This design was run with a modified .lib file in place of the original IHP SG13G2 PDK's. Gate delays, capacitances and power were changed (see the excerpt below), so these are not the results of the original IHP SG13G2. The PDK's .lef, .gds and wire RC files are unchanged.

**config.mk**
```make
export PLATFORM = ihp-sg13g2
export DESIGN_NAME = outport_fifo
export DESIGN_NICKNAME = d
export VERILOG_FILES = /design/src/rtl/nic8_pkg.sv /design/src/rtl/outport_mem.sv /design/src/rtl/outport_fifo.sv
export SDC_FILE = /design/constraint.sdc
export NUM_CORES = 1
export LEC_CHECK = 0
export BUFFER_PORTS_ARGS = -buffer_cell sg13g2_buf_4
export CAP_MARGIN = 20
export CORE_ASPECT_RATIO = 2
export CORE_MARGIN = 25
export CORE_UTILIZATION = 40
export DETAILED_ROUTE_END_ITERATION = 12
export GPL_ROUTABILITY_DRIVEN = 0
export GPL_TIMING_DRIVEN = 0
export LIB_FILES = /design/modified/sg13g2_stdcell_typ_1p20V_25C.lib
export SKIP_CTS_REPAIR_TIMING = 1
export SYNTH_ARGS = -nofsm -noshare
export SYNTH_HDL_FRONTEND = slang
export SYNTH_SLANG_ARGS = --single-unit
```
**constraint.sdc**
```tcl
create_clock -name clk -period 1.8 [get_ports clk]
set_input_delay 0.18 -clock clk [delete_from_list [all_inputs] [get_ports clk]]
set_output_delay 0.18 -clock clk [all_outputs]
set_load 0.03 [all_outputs]
```
**src/rtl/nic8_pkg.sv**
```systemverilog
// rtl/nic8_pkg.sv - shared byte and outport entry types; entry layout depends on FLAG_CAPTURE_EN
package nic8_pkg;

    typedef logic [7:0] byte_t;

`ifdef FLAG_CAPTURE_EN
    typedef struct packed {
        logic  carry;
        byte_t data;
    } outport_entry_t;
`else
    typedef struct packed {
        byte_t data;
    } outport_entry_t;
`endif

    localparam int DEFAULT_OUT_DEPTH = 4;

endpackage

```
**src/rtl/outport_mem.sv**
```systemverilog
// rtl/outport_mem.sv - DEPTH-entry register array, one synchronous write port, one asynchronous read port
module outport_mem
    import nic8_pkg::*;
#(
    parameter int DEPTH = DEFAULT_OUT_DEPTH,
    parameter int AW    = $clog2(DEPTH)
) (
    input  logic           clk,
    input  logic           wr_en,
    input  logic [AW-1:0]  wr_addr,
    input  outport_entry_t wr_data,
    input  logic [AW-1:0]  rd_addr,
    output outport_entry_t rd_data
);

    outport_entry_t mem_q [DEPTH];
    outport_entry_t mem_d [DEPTH];

    always_comb begin
        mem_d = mem_q;
        if (wr_en) begin
            mem_d[wr_addr] = wr_data;
        end
    end

    // No reset: contents are meaningless until the pointers say otherwise.
    always_ff @(posedge clk) begin
        mem_q <= mem_d;
    end

    assign rd_data = mem_q[rd_addr];

endmodule

```
**src/rtl/outport_fifo.sv**
```systemverilog
// rtl/outport_fifo.sv - first-word fall-through output port queue; FLAG_CAPTURE_EN adds a carry bit per entry
module outport_fifo
    import nic8_pkg::*;
#(
    parameter int DEPTH = DEFAULT_OUT_DEPTH
) (
    input  logic                   clk,
    input  logic                   reset,
    input  logic                   loadBarO,
    input  logic [7:0]             dbus,
    input  logic                   flagCarry,
    input  logic                   outReady,
    output logic                   outValid,
    output logic [7:0]             outData,
    output logic                   outCarry,
    output logic                   full,
    output logic [$clog2(DEPTH):0] count,
    output logic                   overflow
);

    localparam int AW = $clog2(DEPTH);
    localparam int CW = AW + 1;

    logic [AW-1:0] wr_ptr_q, wr_ptr_d;
    logic [AW-1:0] rd_ptr_q, rd_ptr_d;
    logic [CW-1:0] count_q, count_d;
    logic          overflow_q, overflow_d;

    logic           push_req, push_ok, pop, is_full;
    outport_entry_t wr_entry, rd_entry;

    always_comb begin
        wr_entry      = '0;
        wr_entry.data = dbus;
`ifdef FLAG_CAPTURE_EN
        wr_entry.carry = flagCarry;
`endif
    end

    // A push into a full queue survives only if the head leaves on the same edge.
    always_comb begin
        is_full    = (count_q == CW'(DEPTH));
        pop        = (count_q != '0) && outReady;
        push_req   = !loadBarO;
        push_ok    = push_req && (!is_full || pop);

        wr_ptr_d   = wr_ptr_q;
        rd_ptr_d   = rd_ptr_q;
        count_d    = count_q;
        overflow_d = overflow_q | (push_req && !push_ok);

        if (push_ok) begin
            wr_ptr_d = wr_ptr_q + AW'(1);
        end
        if (pop) begin
            rd_ptr_d = rd_ptr_q + AW'(1);
        end
        case ({push_ok, pop})
            2'b10:   count_d = count_q + CW'(1);
            2'b01:   count_d = count_q - CW'(1);
            default: count_d = count_q;
        endcase
    end

    always_ff @(posedge clk) begin
        if (reset) begin
            wr_ptr_q   <= '0;
            rd_ptr_q   <= '0;
            count_q    <= '0;
            overflow_q <= 1'b0;
        end else begin
            wr_ptr_q   <= wr_ptr_d;
            rd_ptr_q   <= rd_ptr_d;
            count_q    <= count_d;
            overflow_q <= overflow_d;
        end
    end

    outport_mem #(
        .DEPTH (DEPTH),
        .AW    (AW)
    ) u_mem (
        .clk     (clk),
        .wr_en   (push_ok && !reset),
        .wr_addr (wr_ptr_q),
        .wr_data (wr_entry),
        .rd_addr (rd_ptr_q),
        .rd_data (rd_entry)
    );

    assign outValid = (count_q != '0);
    assign outData  = rd_entry.data;
    assign full     = is_full;
    assign count    = count_q;
    assign overflow = overflow_q;

`ifdef FLAG_CAPTURE_EN
    assign outCarry = rd_entry.carry;
`else
    logic unused_flag_carry;
    assign unused_flag_carry = flagCarry;
    assign outCarry          = 1'b0;
`endif

endmodule

```
**ihp-sg13g2_excerpts/config.mk**
```make
# Some lines of ihp-sg13g2/config.mk
# The design's config.mk overrides what is set with ?=.
export DONT_USE_CELLS += \
sg13g2_lgcp_1 \
sg13g2_sighold \
sg13g2_slgcp_1 \
sg13g2_dfrbp_2
export CORE_MARGIN ?= 17.5
export PLACE_DENSITY ?= 0.65
export MIN_ROUTING_LAYER    ?= Metal2
export MAX_ROUTING_LAYER    ?= Metal5
```
**ihp-sg13g2_excerpts/tech.lef**
```lef
# Some lines of ihp-sg13g2/lef/sg13g2_tech.lef
LAYER Metal1
  TYPE ROUTING ;
  DIRECTION HORIZONTAL ;
  PITCH 0.42 ;
  WIDTH 0.16 ;
END Metal1
LAYER Metal2
  TYPE ROUTING ;
  DIRECTION VERTICAL ;
  PITCH 0.48 ;
  WIDTH 0.20 ;
END Metal2
LAYER Metal3
  TYPE ROUTING ;
  DIRECTION HORIZONTAL ;
  PITCH 0.42 ;
  WIDTH 0.20 ;
END Metal3
LAYER Metal4
  TYPE ROUTING ;
  DIRECTION VERTICAL ;
  PITCH 0.48 ;
  WIDTH 0.20 ;
END Metal4
LAYER Metal5
  TYPE ROUTING ;
  DIRECTION HORIZONTAL ;
  PITCH 0.42 ;
  WIDTH 0.20 ;
END Metal5
# Some lines of ihp-sg13g2/lef/sg13g2_stdcell.lef
SITE CoreSite
  CLASS CORE ;
  SIZE 0.48 BY 3.78 ;
END CoreSite
```
**ihp-sg13g2_excerpts/setRC.tcl**
```tcl
# Some lines of ihp-sg13g2/setRC.tcl
# kohm/um and pF/um, for estimates until the routed wires are extracted.
set_layer_rc -layer Metal2 -resistance 2.53519E-03 -capacitance 1.69121E-04
set_layer_rc -layer Metal3 -resistance 1.54329E-03 -capacitance 1.82832E-04
set_layer_rc -layer Metal4 -resistance 6.31424E-04 -capacitance 1.66454E-04
set_layer_rc -layer Metal5 -resistance 6.84051E-04 -capacitance 8.57431E-05
set_wire_rc -signal -resistance 2.07259E-03 -capacitance 1.73072E-04
set_wire_rc -clock -resistance 2.48603E-03 -capacitance 1.44812E-04
```
**ihp-sg13g2_excerpts/modified/cells.lib**
```liberty
/* modified .lib (not the original values) */
/* Excerpt of the modified library that the flow read. Cells: for some kinds of gate, the type with
   the most instances after synthesis (run 1). It also covers part of the worst setup path after
   layout (run 1). Delay tables are given for some arcs of that path, cut to the rows and columns
   near its slews and loads. Of an arc's conditions, only those that set its delay on the path are
   kept. The other tables are samples, cut to their first index points. Everything else is left out.
   */
/* /design/modified/sg13g2_stdcell_typ_1p20V_25C.lib (modified) */
library (sg13g2_stdcell_typ_1p20V_25C) {
  delay_model : table_lookup;
  capacitive_load_unit (1,pf);
  leakage_power_unit : "1pW";
  time_unit : "1ns";
  voltage_unit : "1V";
  input_threshold_pct_fall : 50;
  input_threshold_pct_rise : 50;
  nom_voltage : 1.2;
  output_threshold_pct_fall : 50;
  output_threshold_pct_rise : 50;
  slew_lower_threshold_pct_fall : 20;
  slew_lower_threshold_pct_rise : 20;
  slew_upper_threshold_pct_fall : 80;
  slew_upper_threshold_pct_rise : 80;
  power_lut_template (POWER_7x7ds1) {
    variable_1 : input_transition_time;
    variable_2 : total_output_net_capacitance;
  }
  lu_table_template (TIMING_DELAY_7x7ds1) {
    variable_1 : input_net_transition;
    variable_2 : total_output_net_capacitance;
  }
  power_lut_template (passive_POWER_7x1ds1) {
    variable_1 : input_transition_time;
  }
  cell (sg13g2_a21oi_1) {
    area : 9.072;
    cell_leakage_power : 212.927;
    pin (Y) {
      direction : "output";
      function : "!((A1*A2)+B1)";
      max_capacitance : 0.3;
      timing () {
        related_pin : "A1";
        timing_sense : negative_unate;
        timing_type : combinational;
        cell_rise (TIMING_DELAY_7x7ds1) {
          index_1 ("0.0186, 0.0966, 0.174");
          index_2 ("0.001, 0.0234, 0.039");
          values ( \
            "0.0394046, 0.150111, 0.225738", \
            "0.0610242, 0.177376, 0.25336", \
            "0.0728587, 0.2003, 0.27725" \
          );
        }
      }
    }
    pin (A1) {
      direction : "input";
      capacitance : 0.00304406;
      rise_capacitance : 0.00301578;
      fall_capacitance : 0.00307234;
    }
    pin (A2) {
      direction : "input";
      capacitance : 0.00307998;
      rise_capacitance : 0.00312678;
      fall_capacitance : 0.00303319;
    }
    pin (B1) {
      direction : "input";
      capacitance : 0.00290707;
      rise_capacitance : 0.00297829;
      fall_capacitance : 0.00283587;
    }
  }
  cell (sg13g2_and2_1) {
    area : 9.072;
    cell_leakage_power : 151.371;
    pin (X) {
      direction : "output";
      function : "(A*B)";
      max_capacitance : 0.3;
      timing () {
        related_pin : "A";
        timing_sense : positive_unate;
        timing_type : combinational;
        cell_rise (TIMING_DELAY_7x7ds1) {
          index_1 ("0.0186, 0.0966");
          index_2 ("0.001, 0.0234, 0.039");
          values ( \
            "0.0404415, 0.0824, 0.109059", \
            "0.0600772, 0.102629, 0.129242" \
          );
        }
      }
    }
    pin (A) {
      direction : "input";
      capacitance : 0.00211032;
      rise_capacitance : 0.00211183;
      fall_capacitance : 0.00210881;
    }
    pin (B) {
      direction : "input";
      capacitance : 0.00210498;
      rise_capacitance : 0.00214928;
      fall_capacitance : 0.00206067;
    }
  }
  cell (sg13g2_buf_1) {
    area : 7.2576;
    pin (X) {
      direction : "output";
      function : "A";
      max_capacitance : 0.3;
      timing () {
        related_pin : "A";
        timing_sense : positive_unate;
        timing_type : combinational;
        cell_rise (TIMING_DELAY_7x7ds1) {
          index_1 ("0.0186, 0.0966");
          index_2 ("0.108, 0.18");
          values ( \
            "0.214091, 0.336243", \
            "0.234865, 0.356957" \
          );
        }
      }
    }
    pin (A) {
      direction : "input";
      capacitance : 0.00176544;
      rise_capacitance : 0.00178833;
      fall_capacitance : 0.00174256;
    }
  }
  cell (sg13g2_buf_2) {
    area : 9.072;
    pin (X) {
      direction : "output";
      function : "A";
      max_capacitance : 0.6;
      timing () {
        related_pin : "A";
        timing_sense : positive_unate;
        timing_type : combinational;
        cell_rise (TIMING_DELAY_7x7ds1) {
          index_1 ("0.0186, 0.0966");
          index_2 ("0.001, 0.0468");
          values ( \
            "0.0342017, 0.0769832", \
            "0.0570401, 0.100481" \
          );
        }
      }
    }
    pin (A) {
      direction : "input";
      capacitance : 0.00204302;
      rise_capacitance : 0.00207714;
      fall_capacitance : 0.00200891;
    }
  }
  cell (sg13g2_buf_4) {
    area : 14.5152;
    cell_leakage_power : 360.969;
    pin (X) {
      direction : "output";
      function : "A";
      max_capacitance : 1.2;
      timing () {
        related_pin : "A";
        timing_sense : positive_unate;
        timing_type : combinational;
        cell_fall (TIMING_DELAY_7x7ds1) {
          index_1 ("0.0186, 0.0966");
          index_2 ("0.001, 0.0936, 0.156");
          values ( \
            "0.0380912, 0.0772541, 0.098856", \
            "0.0609055, 0.100684, 0.122381" \
          );
        }
      }
      internal_power () {
        related_pin : "A";
        rise_power (POWER_7x7ds1) {
          index_1 ("0.0186, 0.0966");
          index_2 ("0.001, 0.0936");
          values ( \
            "0.0177591, 0.0195124", \
            "0.0174989, 0.0187217" \
          );
        }
      }
    }
    pin (A) {
      direction : "input";
      capacitance : 0.00288768;
      rise_capacitance : 0.00301018;
      fall_capacitance : 0.00276519;
    }
  }
  cell (sg13g2_dfrbpq_1) {
    area : 48.9888;
    cell_leakage_power : 653.46;
    pin (Q) {
      direction : "output";
      function : "IQ";
      max_capacitance : 0.3;
      timing () {
        related_pin : "CLK";
        timing_sense : non_unate;
        timing_type : rising_edge;
        cell_rise (TIMING_DELAY_7x7ds1) {
          index_1 ("0.0186, 0.0966");
          index_2 ("0.001, 0.0234");
          values ( \
            "0.139118, 0.197185", \
            "0.172556, 0.231135" \
          );
        }
      }
    }
    pin (CLK) {
      direction : "input";
      capacitance : 0.00238192;
      rise_capacitance : 0.00255364;
      fall_capacitance : 0.00218159;
      internal_power () {
        rise_power (passive_POWER_7x1ds1) {
          index_1 ("0.0186, 0.0966");
          values ( \
            "0.0108259, 0.0104473" \
          );
        }
      }
    }
    pin (D) {
      direction : "input";
      capacitance : 0.00122087;
      rise_capacitance : 0.0012122;
      fall_capacitance : 0.00122956;
    }
    pin (RESET_B) {
      direction : "input";
      capacitance : 0.00437453;
      rise_capacitance : 0.00438307;
      fall_capacitance : 0.00436741;
    }
    ff (IQ,IQN) {
      clear : "RESET_B'";
      clocked_on : "CLK";
      next_state : "D";
    }
  }
  cell (sg13g2_inv_1) {
    area : 5.4432;
    cell_leakage_power : 119.076;
    pin (Y) {
      direction : "output";
      function : "!(A)";
      max_capacitance : 0.3;
      timing () {
        related_pin : "A";
        timing_sense : negative_unate;
        timing_type : combinational;
        cell_rise (TIMING_DELAY_7x7ds1) {
          index_1 ("0.0186, 0.0966");
          index_2 ("0.001, 0.0234");
          values ( \
            "0.0166574, 0.0687665", \
            "0.0322651, 0.103177" \
          );
        }
      }
    }
    pin (A) {
      direction : "input";
      capacitance : 0.00246601;
      rise_capacitance : 0.00251051;
      fall_capacitance : 0.00242151;
    }
  }
  cell (sg13g2_mux2_1) {
    area : 18.144;
    cell_leakage_power : 376.899;
    pin (X) {
      direction : "output";
      function : "(!S*A0)+(S*A1)";
      max_capacitance : 0.3;
      internal_power () {
        related_pin : "S";
        rise_power (POWER_7x7ds1) {
          index_1 ("0.0186, 0.0966, 0.174");
          index_2 ("0.001, 0.0234, 0.039");
          values ( \
            "0.0146136, 0.0152264, 0.0152706", \
            "0.0144665, 0.0150482, 0.0151423", \
            "0.0144163, 0.014884, 0.0149832" \
          );
        }
      }
    }
    pin (A0) {
      direction : "input";
      capacitance : 0.00291958;
      rise_capacitance : 0.00296416;
      fall_capacitance : 0.00287498;
    }
    pin (A1) {
      direction : "input";
      capacitance : 0.00302884;
      rise_capacitance : 0.00307325;
      fall_capacitance : 0.00298444;
    }
    pin (S) {
      direction : "input";
      capacitance : 0.00530283;
      rise_capacitance : 0.00535142;
      fall_capacitance : 0.00525423;
    }
  }
  cell (sg13g2_mux4_1) {
    area : 38.1024;
    pin (X) {
      direction : "output";
      function : "(A0*(!S0*!S1))+(A1*(S0*!S1))+(A2*(!S0*S1))+(A3*(S0*S1))";
      max_capacitance : 0.3;
      timing () {
        related_pin : "S0";
        timing_sense : negative_unate;
        timing_type : combinational;
        when : "(A2 * !A3 * S1)";
        cell_fall (TIMING_DELAY_7x7ds1) {
          index_1 ("0.174, 0.3294");
          index_2 ("0.001, 0.0234, 0.039");
          values ( \
            "0.241507, 0.316572, 0.353675", \
            "0.276069, 0.350956, 0.387909" \
          );
        }
      }
    }
    pin (A0) {
      direction : "input";
      capacitance : 0.00292152;
      rise_capacitance : 0.00296717;
      fall_capacitance : 0.00287587;
    }
    pin (A1) {
      direction : "input";
      capacitance : 0.00289773;
      rise_capacitance : 0.00294058;
      fall_capacitance : 0.00285489;
    }
    pin (A2) {
      direction : "input";
      capacitance : 0.0029201;
      rise_capacitance : 0.00296394;
      fall_capacitance : 0.00287627;
    }
    pin (A3) {
      direction : "input";
      capacitance : 0.00298495;
      rise_capacitance : 0.00302756;
      fall_capacitance : 0.00294233;
    }
    pin (S0) {
      direction : "input";
      capacitance : 0.00866122;
      rise_capacitance : 0.0103222;
      fall_capacitance : 0.00700025;
    }
    pin (S1) {
      direction : "input";
      capacitance : 0.00526895;
      rise_capacitance : 0.00532697;
      fall_capacitance : 0.00521094;
    }
  }
  cell (sg13g2_nand3_1) {
    area : 9.072;
    cell_leakage_power : 95.0314;
    pin (Y) {
      direction : "output";
      function : "!(A*B*C)";
      max_capacitance : 0.3;
      timing () {
        related_pin : "A";
        timing_sense : negative_unate;
        timing_type : combinational;
        cell_rise (TIMING_DELAY_7x7ds1) {
          index_1 ("0.0186, 0.0966");
          index_2 ("0.001, 0.0234");
          values ( \
            "0.0225444, 0.0786607", \
            "0.0433789, 0.116484" \
          );
        }
      }
    }
    pin (A) {
      direction : "input";
      capacitance : 0.00290857;
      rise_capacitance : 0.0029449;
      fall_capacitance : 0.00287224;
    }
    pin (B) {
      direction : "input";
      capacitance : 0.00303958;
      rise_capacitance : 0.00314606;
      fall_capacitance : 0.00293311;
    }
    pin (C) {
      direction : "input";
      capacitance : 0.00300896;
      rise_capacitance : 0.00313125;
      fall_capacitance : 0.00288667;
    }
  }
  cell (sg13g2_nor2_1) {
    area : 7.2576;
    cell_leakage_power : 120.239;
    pin (Y) {
      direction : "output";
      function : "!(A+B)";
      max_capacitance : 0.3;
      timing () {
        related_pin : "A";
        timing_sense : negative_unate;
        timing_type : combinational;
        cell_rise (TIMING_DELAY_7x7ds1) {
          index_1 ("0.0186, 0.0966");
          index_2 ("0.001, 0.0234, 0.039");
          values ( \
            "0.0415284, 0.171188, 0.260069", \
            "0.0649545, 0.202, 0.29118" \
          );
        }
      }
    }
    pin (A) {
      direction : "input";
      capacitance : 0.00234132;
      rise_capacitance : 0.00231938;
      fall_capacitance : 0.00236327;
    }
    pin (B) {
      direction : "input";
      capacitance : 0.00224768;
      rise_capacitance : 0.00230443;
      fall_capacitance : 0.00219091;
    }
  }
  cell (sg13g2_o21ai_1) {
    area : 9.072;
    cell_leakage_power : 131.706;
    pin (Y) {
      direction : "output";
      function : "!((A1+A2)*B1)";
      max_capacitance : 0.3;
      timing () {
        related_pin : "A1";
        timing_sense : negative_unate;
        timing_type : combinational;
        cell_rise (TIMING_DELAY_7x7ds1) {
          index_1 ("0.0186, 0.0966");
          index_2 ("0.001, 0.0234, 0.039");
          values ( \
            "0.0534732, 0.178902, 0.264787", \
            "0.0762786, 0.204826, 0.290938" \
          );
        }
      }
    }
    pin (A1) {
      direction : "input";
      capacitance : 0.00286582;
      rise_capacitance : 0.00294455;
      fall_capacitance : 0.00278708;
    }
    pin (A2) {
      direction : "input";
      capacitance : 0.00283951;
      rise_capacitance : 0.00299841;
      fall_capacitance : 0.00268061;
    }
    pin (B1) {
      direction : "input";
      capacitance : 0.00272819;
      rise_capacitance : 0.00280468;
      fall_capacitance : 0.00265169;
    }
  }
  cell (sg13g2_or3_2) {
    area : 14.5152;
    cell_leakage_power : 308.397;
    pin (X) {
      direction : "output";
      function : "(A+B+C)";
      max_capacitance : 0.6;
      timing () {
        related_pin : "A";
        timing_sense : positive_unate;
        timing_type : combinational;
        cell_rise (TIMING_DELAY_7x7ds1) {
          index_1 ("0.0186, 0.0966, 0.174");
          index_2 ("0.001, 0.0468");
          values ( \
            "0.0632984, 0.125907", \
            "0.100508, 0.163718", \
            "0.127168, 0.192101" \
          );
        }
      }
    }
    pin (A) {
      direction : "input";
      capacitance : 0.00268912;
      rise_capacitance : 0.00269774;
      fall_capacitance : 0.00268049;
    }
    pin (B) {
      direction : "input";
      capacitance : 0.0026224;
      rise_capacitance : 0.00265858;
      fall_capacitance : 0.00258622;
    }
    pin (C) {
      direction : "input";
      capacitance : 0.00249258;
      rise_capacitance : 0.0025948;
      fall_capacitance : 0.00239036;
    }
  }
  cell (sg13g2_tiehi) {
    area : 7.2576;
    cell_leakage_power : 71.4213;
    pin (L_HI) {
      direction : "output";
      function : "1";
    }
  }
  cell (sg13g2_xor2_1) {
    area : 14.5152;
    cell_leakage_power : 338.215;
    pin (X) {
      direction : "output";
      function : "(A^B)";
      max_capacitance : 0.3;
      timing () {
        related_pin : "A";
        timing_sense : non_unate;
        timing_type : combinational;
        cell_rise (TIMING_DELAY_7x7ds1) {
          index_1 ("0.0186, 0.0966");
          index_2 ("0.001, 0.0234");
          values ( \
            "0.0399338, 0.129654", \
            "0.0593909, 0.152162" \
          );
        }
      }
    }
    pin (A) {
      direction : "input";
      capacitance : 0.00614744;
      rise_capacitance : 0.00622061;
      fall_capacitance : 0.00607426;
    }
    pin (B) {
      direction : "input";
      capacitance : 0.0054951;
      rise_capacitance : 0.00558194;
      fall_capacitance : 0.00540826;
    }
  }
}
```
(results with the modified .lib)
# The excerpt's cells in the synthesized netlist (run 1)
# synth_cell_usage
cell,n,total_area_um2
dfrbpq_1,40,1959.6
mux2_1,32,580.6
mux4_1,8,304.8
nor2_1,7,50.8
buf_4,6,87.1
a21oi_1,5,45.4
nand3_1,4,36.3
xor2_1,3,43.5
inv_1,3,16.3
and2_1,2,18.1
o21ai_1,2,18.1
buf_1,2,14.5
or3_2,1,14.5
buf_2,1,9.1
tiehi,1,7.3
types not in the excerpt (18),24,308.4
all cells,141,3514.5

# Cell delays on the worst setup path of the routed design (run 1)
# Extracted parasitics: loads include the wires, and delays are computed at the effective capacitance, not at the whole load.
# layout_path_start
kind,register -> output
launch_clock_arrival_ns,0.1236
# layout_path_arcs
cell,pins,edge_in_out,input_wire_delay_ns,input_transition_ns,load_pF,arc_delay_ns
dfrbpq_1,CLK->Q,rise->rise,0.0000,0.0228,0.0031,0.1464
buf_2,A->X,rise->rise,0.0000,0.0220,0.0135,0.0468
buf_1,A->X,rise->rise,0.0000,0.0232,0.1115,0.2201
mux4_1,S0->X,rise->fall,0.0011,0.2776,0.0055,0.2795
buf_4,A->X,fall->fall,0.0000,0.0456,0.0345,0.0599
# layout_path_end
arrival_ns,0.8781
required_time_ns,1.6200
path_slack_ns,0.7419

(results with the modified .lib)
==> flow_metrics.py, run 1 <==
metrics = {
    "route": {
        "dr.pass1.iters": 4,
        "vias": 1238,
        "drt_iter0_markers": 70,
        "wl_um": 6230,
        "ant_nets": 0,
        "avgViaCountPerCell": 5.71,
        "drcViolationCount": 0,
        "wire_per_inst_um": 28.7,
    },
    "synth": {
        "yosys.area_share.simple_pct": 8.11,
        "synth_seq_cells": 40,
        "synth_comb_area_leader": "multiplexers",
        "synth.area.mux_share_pct": 25.2,
        "synth_area_leaders": "dfrbpq_1, mux2_1, mux4_1",
        "ys_seq_area_share_pct": 55.8,
        "syn_avg_cell_area_sq_um": 24.9,
        "ys_types": 33,
        "synth_xor_area_share_pct": 1.65,
        "synth_compound_area_share_pct": 3.30,
        "netlist.area_leader.share_pct": 55.8,
        "netlist_area_sq_um": 3510,
        "synth_top_area_cell": "dfrbpq_1",
        "synth_ff_type": "dfrbpq_1",
        "syn_inst": 141,
        "ys_warn_count": 1,
    },
    "floorplan": {
        "core_area_sq_um": 8450,
        "nWellTaps": 0,
        "io_pins": 28,
        "die_h_um": 183,
        "start_util_pct": 41.6,
        "die_w_um": 116,
        "rows": 34,
        "dieArea_sq_um": 21200,
    },
    "critical_path": {
        "crit_type": "reg2out",
        "worstPathMaxFanout": 8,
        "cp_top_family": "buffers and inverters",
        "max_stage_delay_ns": 0.28,
        "arrival_ns": 0.88,
        "startpoint_type": "flop",
        "crit_required_ns": 1.62,
        "critPathSlowestCell": "mux4_1",
        "path_cells": "buf_2 > buf_1 > mux4_1 > buf_4",
        "setup.worst_path.end_class": "output port",
        "cp.buffers_inverters": 3,
    },
    "pwr": {
        "ir_drop_uv": 2440,
        "p_total_uw": 2330,
        "seqPwrFrac_pct": 65.2,
        "switchingPower_uw": 399,
        "leakage_uw": 0.356,
        "power.internal_uw": 1930,
        "combPwrFrac_pct": 19.4,
        "p_per_area_nw_per_um2": 544,
        "p_clk_share_pct": 15.3,
        "switching_share_pct": 17.1,
    },
    "timing": {
        "max_freq_mhz": 945,
        "hold_violations": 0,
        "rsz0062_at_grt": "no",
        "slew_headroom_pct": 88.9,
        "tns_ns": 0,
        "finalCritPeriodShare_pct": 58.8,
        "worst_slew_pin_slew_ns": 0.278,
        "drv_fanout": 0,
        "drv_slew": 0,
        "setup_viol": 0,
        "fin_skew_ns": 0.00234,
        "fin_crit_ns": 1.06,
    },
    "grt": {
        "grt_pass1_wl_um": 9500,
        "track_usage_pct": 4.34,
        "overflow": 0,
        "grt_pass1_vias": 1328,
        "grt_max_degree": 9,
        "antenna_found_initial": 0,
    },
    "clocking": {
        "clock-sinks": 40,
        "ctsLongestPathBuffers": 2,
        "numCtsBuffers": 9,
        "root_buffer": "buf_4",
        "clk_latency_ns": 0.12,
        "cts_max_level": 3,
        "path_clk_slew_ns": 0.02,
        "cts_tree": "built",
    },
    "finish": {
        "diodes": 0,
        "areaGrowthSynthToFinish_pct": 22.1,
        "final_nets": 232,
        "drive_above_1_share_pct": 21.2,
    },
    "worst_hold_path": {
        "worstHoldPathType": "in2reg",
    },
    "place": {
        "hpwl_um": 4830,
        "portBuffers": 22,
    },
    "outcome": {
        "status": "complete, no violations",
    },
    "flow_run": {
        "max_cap_violations": 0,
    },
}
==> through the flow <==
stage | setup WS (ns) | hold slack, ns | std cells | util (%) | instance area [sq um]
finish | 0.742 | 0.159 | 217 | 50.8 | 4290
global route | 0.679 | 0.150 | 217 | 50.8 | 4290
CTS | 0.717 | 0.150 | 217 | 50.8 | 4290
detailed placement | 0.783 | 0.239 | 208 | 49.2 | 4160
global placement | 0.971 | 0.243 | 202 | 48.7 | 4120
floorplan | 0.940 | 0.264 | 180 | - | 3800
==> synth_stat cells (2+ instances only) <==
library cell	number
mux4_1	8
buf_4	6
nor2b_1	2
dfrbpq_1	40
a21oi_2	2
xor2_1	3
o21ai_1	2
a21oi_1	5
buf_1	2
and2_1	2
inv_1	3
nor2_1	7
nand2b_1	3
nand3_1	4
mux2_1	32
nand2_1	3
==> logic make-up (layout without fill, tap and decap cells) <==
logic type	after synthesis	count (layout)
buffers and inverters	14	51
other	2	41
XOR/XNOR	4	4
flip-flops	40	40
multiplexers	40	40
AND/OR/NAND/NOR	30	30
AO/OA/AOI/OAI	11	11
==> worst register-to-register path, stage delays in order (launching register included) <==
cell      delay [ns]
dfrbpq_1        0.19
buf_16          0.06
nor2b_2         0.13
a21oi_2         0.08
nand2_1         0.05
buf_4           0.06
buf_1           0.14
mux2_1          0.19
==> registers in the layout, summed over array words and instances, names as in the netlist <==
| name | count |
|---|---|
| overflow | 1 |
| count | 3 |
| wr_ptr_q | 2 |
| u_mem.mem_q | 32 |
| rd_ptr_q | 2 |
==> power groups by stage <==
stage	Clock (uW)	Combinational, uW	Sequential, uW
3_3_place_gp	0	444	1520
2_1_floorplan	0	345	1500
3_5_place_dp	0	456	1530
5_1_grt	405	483	1540
4_1_cts	373	459	1520
6_report	358	454	1520
==> path summary, 6_finish.rpt <==
kind,slack (ns),cells after the start,endpoint,start
hold / removal,0.16,2,count[0]$_SDFFE_PP0P_,reset
setup / recovery,0.74,4,outData[2],rd_ptr_q[0]$_SDFFE_PP0P_
setup reg to reg,0.80,7,u_mem.mem_q[16]$_DFFE_PP_,count[2]$_SDFFE_PP0P_
hold reg to reg,0.24,2,overflow$_SDFF_PP0_,overflow$_SDFF_PP0_
==> cell usage in the layout, fill, tap and decap left out, types with 2 or more instances in the layout <==
cell / synthesis / layout
nand2b_1: 3 / 3
o21ai_1: 2 / 2
dfrbpq_1: 40 / 40
mux2_1: 32 / 32
mux4_1: 8 / 8
tiehi: 1 / 40
buf_1: 2 / 8
a21oi_2: 2 / 2
nor2b_1: 2 / 2
nand2_1: 3 / 3
nand3_1: 4 / 4
buf_4: 6 / 37
and2_1: 2 / 2
nor2_1: 7 / 7
xor2_1: 3 / 3
inv_1: 3 / 3
a21oi_1: 5 / 5
==> routing by layer <==
| metal | up-vias | routed length (um) | GRT usage [%] |
|---|---|---|---|
| Metal5 | - | 0 | 0 |
| Metal3 | 36 | 2200 | 5.37 |
| Metal2 | 546 | 3800 | 12.7 |
| Metal1 | 656 | - | - |
| Metal4 | 0 | 228 | 0.196 |
==> final cells by class <==
cell class	count	area [sq um]
sequential	40	1960
clock buffer	9	131
tie	41	298
buffer	11	180
inverter	3	16.3
fill	469	4160
multi-input combinational	85	1340
timing repair buffer	28	363
Power figures use the tool's default switching activity.
==> run 2, diff against run 1 <==
==> constraint.sdc (replaced) <==
create_clock -name clk -period 0.9 [get_ports clk]
set_input_delay 0.09 -clock clk [delete_from_list [all_inputs] [get_ports clk]]
set_output_delay 0.09 -clock clk [all_outputs]
set_load 0.03 [all_outputs]
(results with the modified .lib)
==> run 2 against run 1 <==
Effect of this change: utilization rose by 0.60 points; sequential share of layout area is 0.41 points lower; count of clock-buffer cells in the layout did not move; hold slack lost 0.090 ns; non-clock buffer count grew 5; flip-flop and latch count is the same; final area rose by 1.2%; clock skew about the same; die area stayed put; critical endpoint is now u_mem.mem_q[9]$_DFFE_PP_; critical path type is now reg2reg; register-to-register slack worse by 0.76 ns; power rose by 100%; clock power grew 99%.
==> flow_metrics.py, run 2 (synthesized netlist as in run 1, its figures left out) <==
metrics = {
    "outcome": {
        "status": "complete, no violations",
    },
    "place": {
        "portBuffers": 22,
        "place_inst": 208,
        "hpwl_um": 4830,
        "dp_slack_ns": -0.0996,
    },
    "finish": {
        "largest_reg_flops": 32,
        "final_util_pct": 51.4,
        "final_common_cell": "tiehi",
        "diodes": 0,
        "drive_above_1_share_pct": 23.0,
        "areaGrowthSynthToFinish_pct": 23.5,
        "layout_common_cells": "tiehi, buf_4, dfrbpq_1, mux2_1, buf_1",
        "multi_input_area_sq_um": 1340,
        "largest-register": "u_mem.mem_q",
        "seq_area_sq_um": 1970,
        "final_nets": 237,
        "stdcell_count": 222,
        "n_fill_cell": 469,
    },
    "critical_path": {
        "arrival_ns": 0.88,
        "startpoint_type": "flop",
        "worstPathMaxFanout": 8,
        "crit_required_ns": 0.92,
        "max_stage_delay_ns": 0.17,
        "critical_path.startpoint": "count[2]$_SDFFE_PP0P_",
        "worstReg2RegStart": "count[2]$_SDFFE_PP0P_",
        "setup.worst_path.end_class": "flop",
        "cp.buffers_inverters": 3,
        "cp_top_family": "simple AND/OR/NAND/NOR gates",
        "crit_type": "reg2reg",
        "critPathSlowestCell": "dfrbpq_2",
        "path_cells": "buf_16 > nor2b_2 > buf_1 > and2_1 > nor4_2 > buf_8 > mux2_1",
    },
    "route": {
        "drt_iter0_markers": 84,
        "avgViaCountPerCell": 5.69,
        "highest_layer": "Metal4",
        "ant_nets": 0,
        "wire_per_inst_um": 28.4,
        "dr.pass1.iters": 6,
        "drt-metal2-wl_um": 3690,
        "metal4_length_um": 364,
        "drcViolationCount": 0,
        "wl_um": 6300,
        "dr_wl_metal3_um": 2240,
        "vias": 1264,
    },
    "floorplan": {
        "core_area_sq_um": 8450,
        "die_w_um": 116,
        "die_h_um": 183,
        "rows": 34,
        "io_pins": 28,
        "dieArea_sq_um": 21200,
        "nWellTaps": 0,
        "start_util_pct": 41.6,
    },
    "pwr": {
        "switching_share_pct": 17.1,
        "seqPwrFrac_pct": 65.2,
        "ir_drop_uv": 4890,
        "power.internal_uw": 3870,
        "switchingPower_uw": 797,
        "p_clk_share_pct": 15.3,
        "p_per_area_nw_per_um2": 1080,
        "combPwrFrac_pct": 19.5,
        "leakage_uw": 0.351,
    },
    "clocking": {
        "cts_max_level": 3,
        "cts_tree": "built",
        "clk_latency_ns": 0.12,
        "clock-sinks": 40,
        "ctsLongestPathBuffers": 2,
        "root_buffer": "buf_4",
        "numCtsBuffers": 9,
        "path_clk_slew_ns": 0.02,
    },
    "grt": {
        "grt_max_degree": 9,
        "track_usage_pct": 4.34,
        "antenna_found_initial": 0,
        "overflow": 0,
        "grt_pass1_wl_um": 9500,
        "grt_pass1_vias": 1328,
    },
    "timing": {
        "tns_ns": 0,
        "hold_violations": 0,
        "drv_slew": 0,
        "max_freq_mhz": 1160,
        "fin_skew_ns": 0.00243,
        "worst_slew_pin_slew_ns": 0.206,
        "setup_viol": 0,
        "fin_ws_ns": 0.0380,
        "drv_fanout": 0,
        "finalCritPeriodShare_pct": 95.8,
        "fin_crit_ns": 0.862,
        "slew_headroom_pct": 91.8,
    },
    "worst_hold_path": {
        "hold_path.startpoint": "reset",
        "worstHoldPathType": "in2reg",
    },
    "flow_run": {
        "max_cap_violations": 0,
    },
}
[run 2: area by class of cell]
class | count | area share [%]
Buffer | 11 | 4.14
Clock buffer | 9 | 3.01
Inverter | 3 | 0.376
Multi-Input combinational cell | 85 | 31.0
Sequential cell | 40 | 45.3
Tie cell | 41 | 6.85
Timing Repair Buffer | 33 | 9.40
[run 2: power groups by stage]
stage | logic (uW) | clock network (uW) | registers (uW)
final | 913 | 714 | 3040
after global routing | 972 | 811 | 3080
after CTS | 918 | 747 | 3050
after detailed placement | 911 | 0 | 3070
after global placement | 887 | 0 | 3030
after floorplan | 690 | 0 | 3000
[run 2: per-layer routing]
layer / up-vias / global-route usage (%)
Metal1: 668 / -
Metal2: 552 / 12.7
Metal3: 44 / 5.37
Metal4: 0 / 0.196
Metal5: - / 0
[run 2: worst paths after layout]
kind,to,slack [ns],cells past startpoint
hold reg to reg,overflow$_SDFF_PP0_,0.24,2
setup / recovery,u_mem.mem_q[9]$_DFFE_PP_,0.04,7
setup reg to reg,u_mem.mem_q[9]$_DFFE_PP_,0.04,7
hold / removal,count[0]$_SDFFE_PP0P_,0.07,2
[run 2: per-stage QoR]
step                      instance area [sq um]  power [uW]  hold slack, ns
after floorplan                            3800        3690           0.189
after global placement                     4120        3920           0.201
after detailed placement                   4160        3980           0.196
after CTS                                  4290        4710          0.0604
after global routing                       4340        4860          0.0595
final                                      4340        4670          0.0689
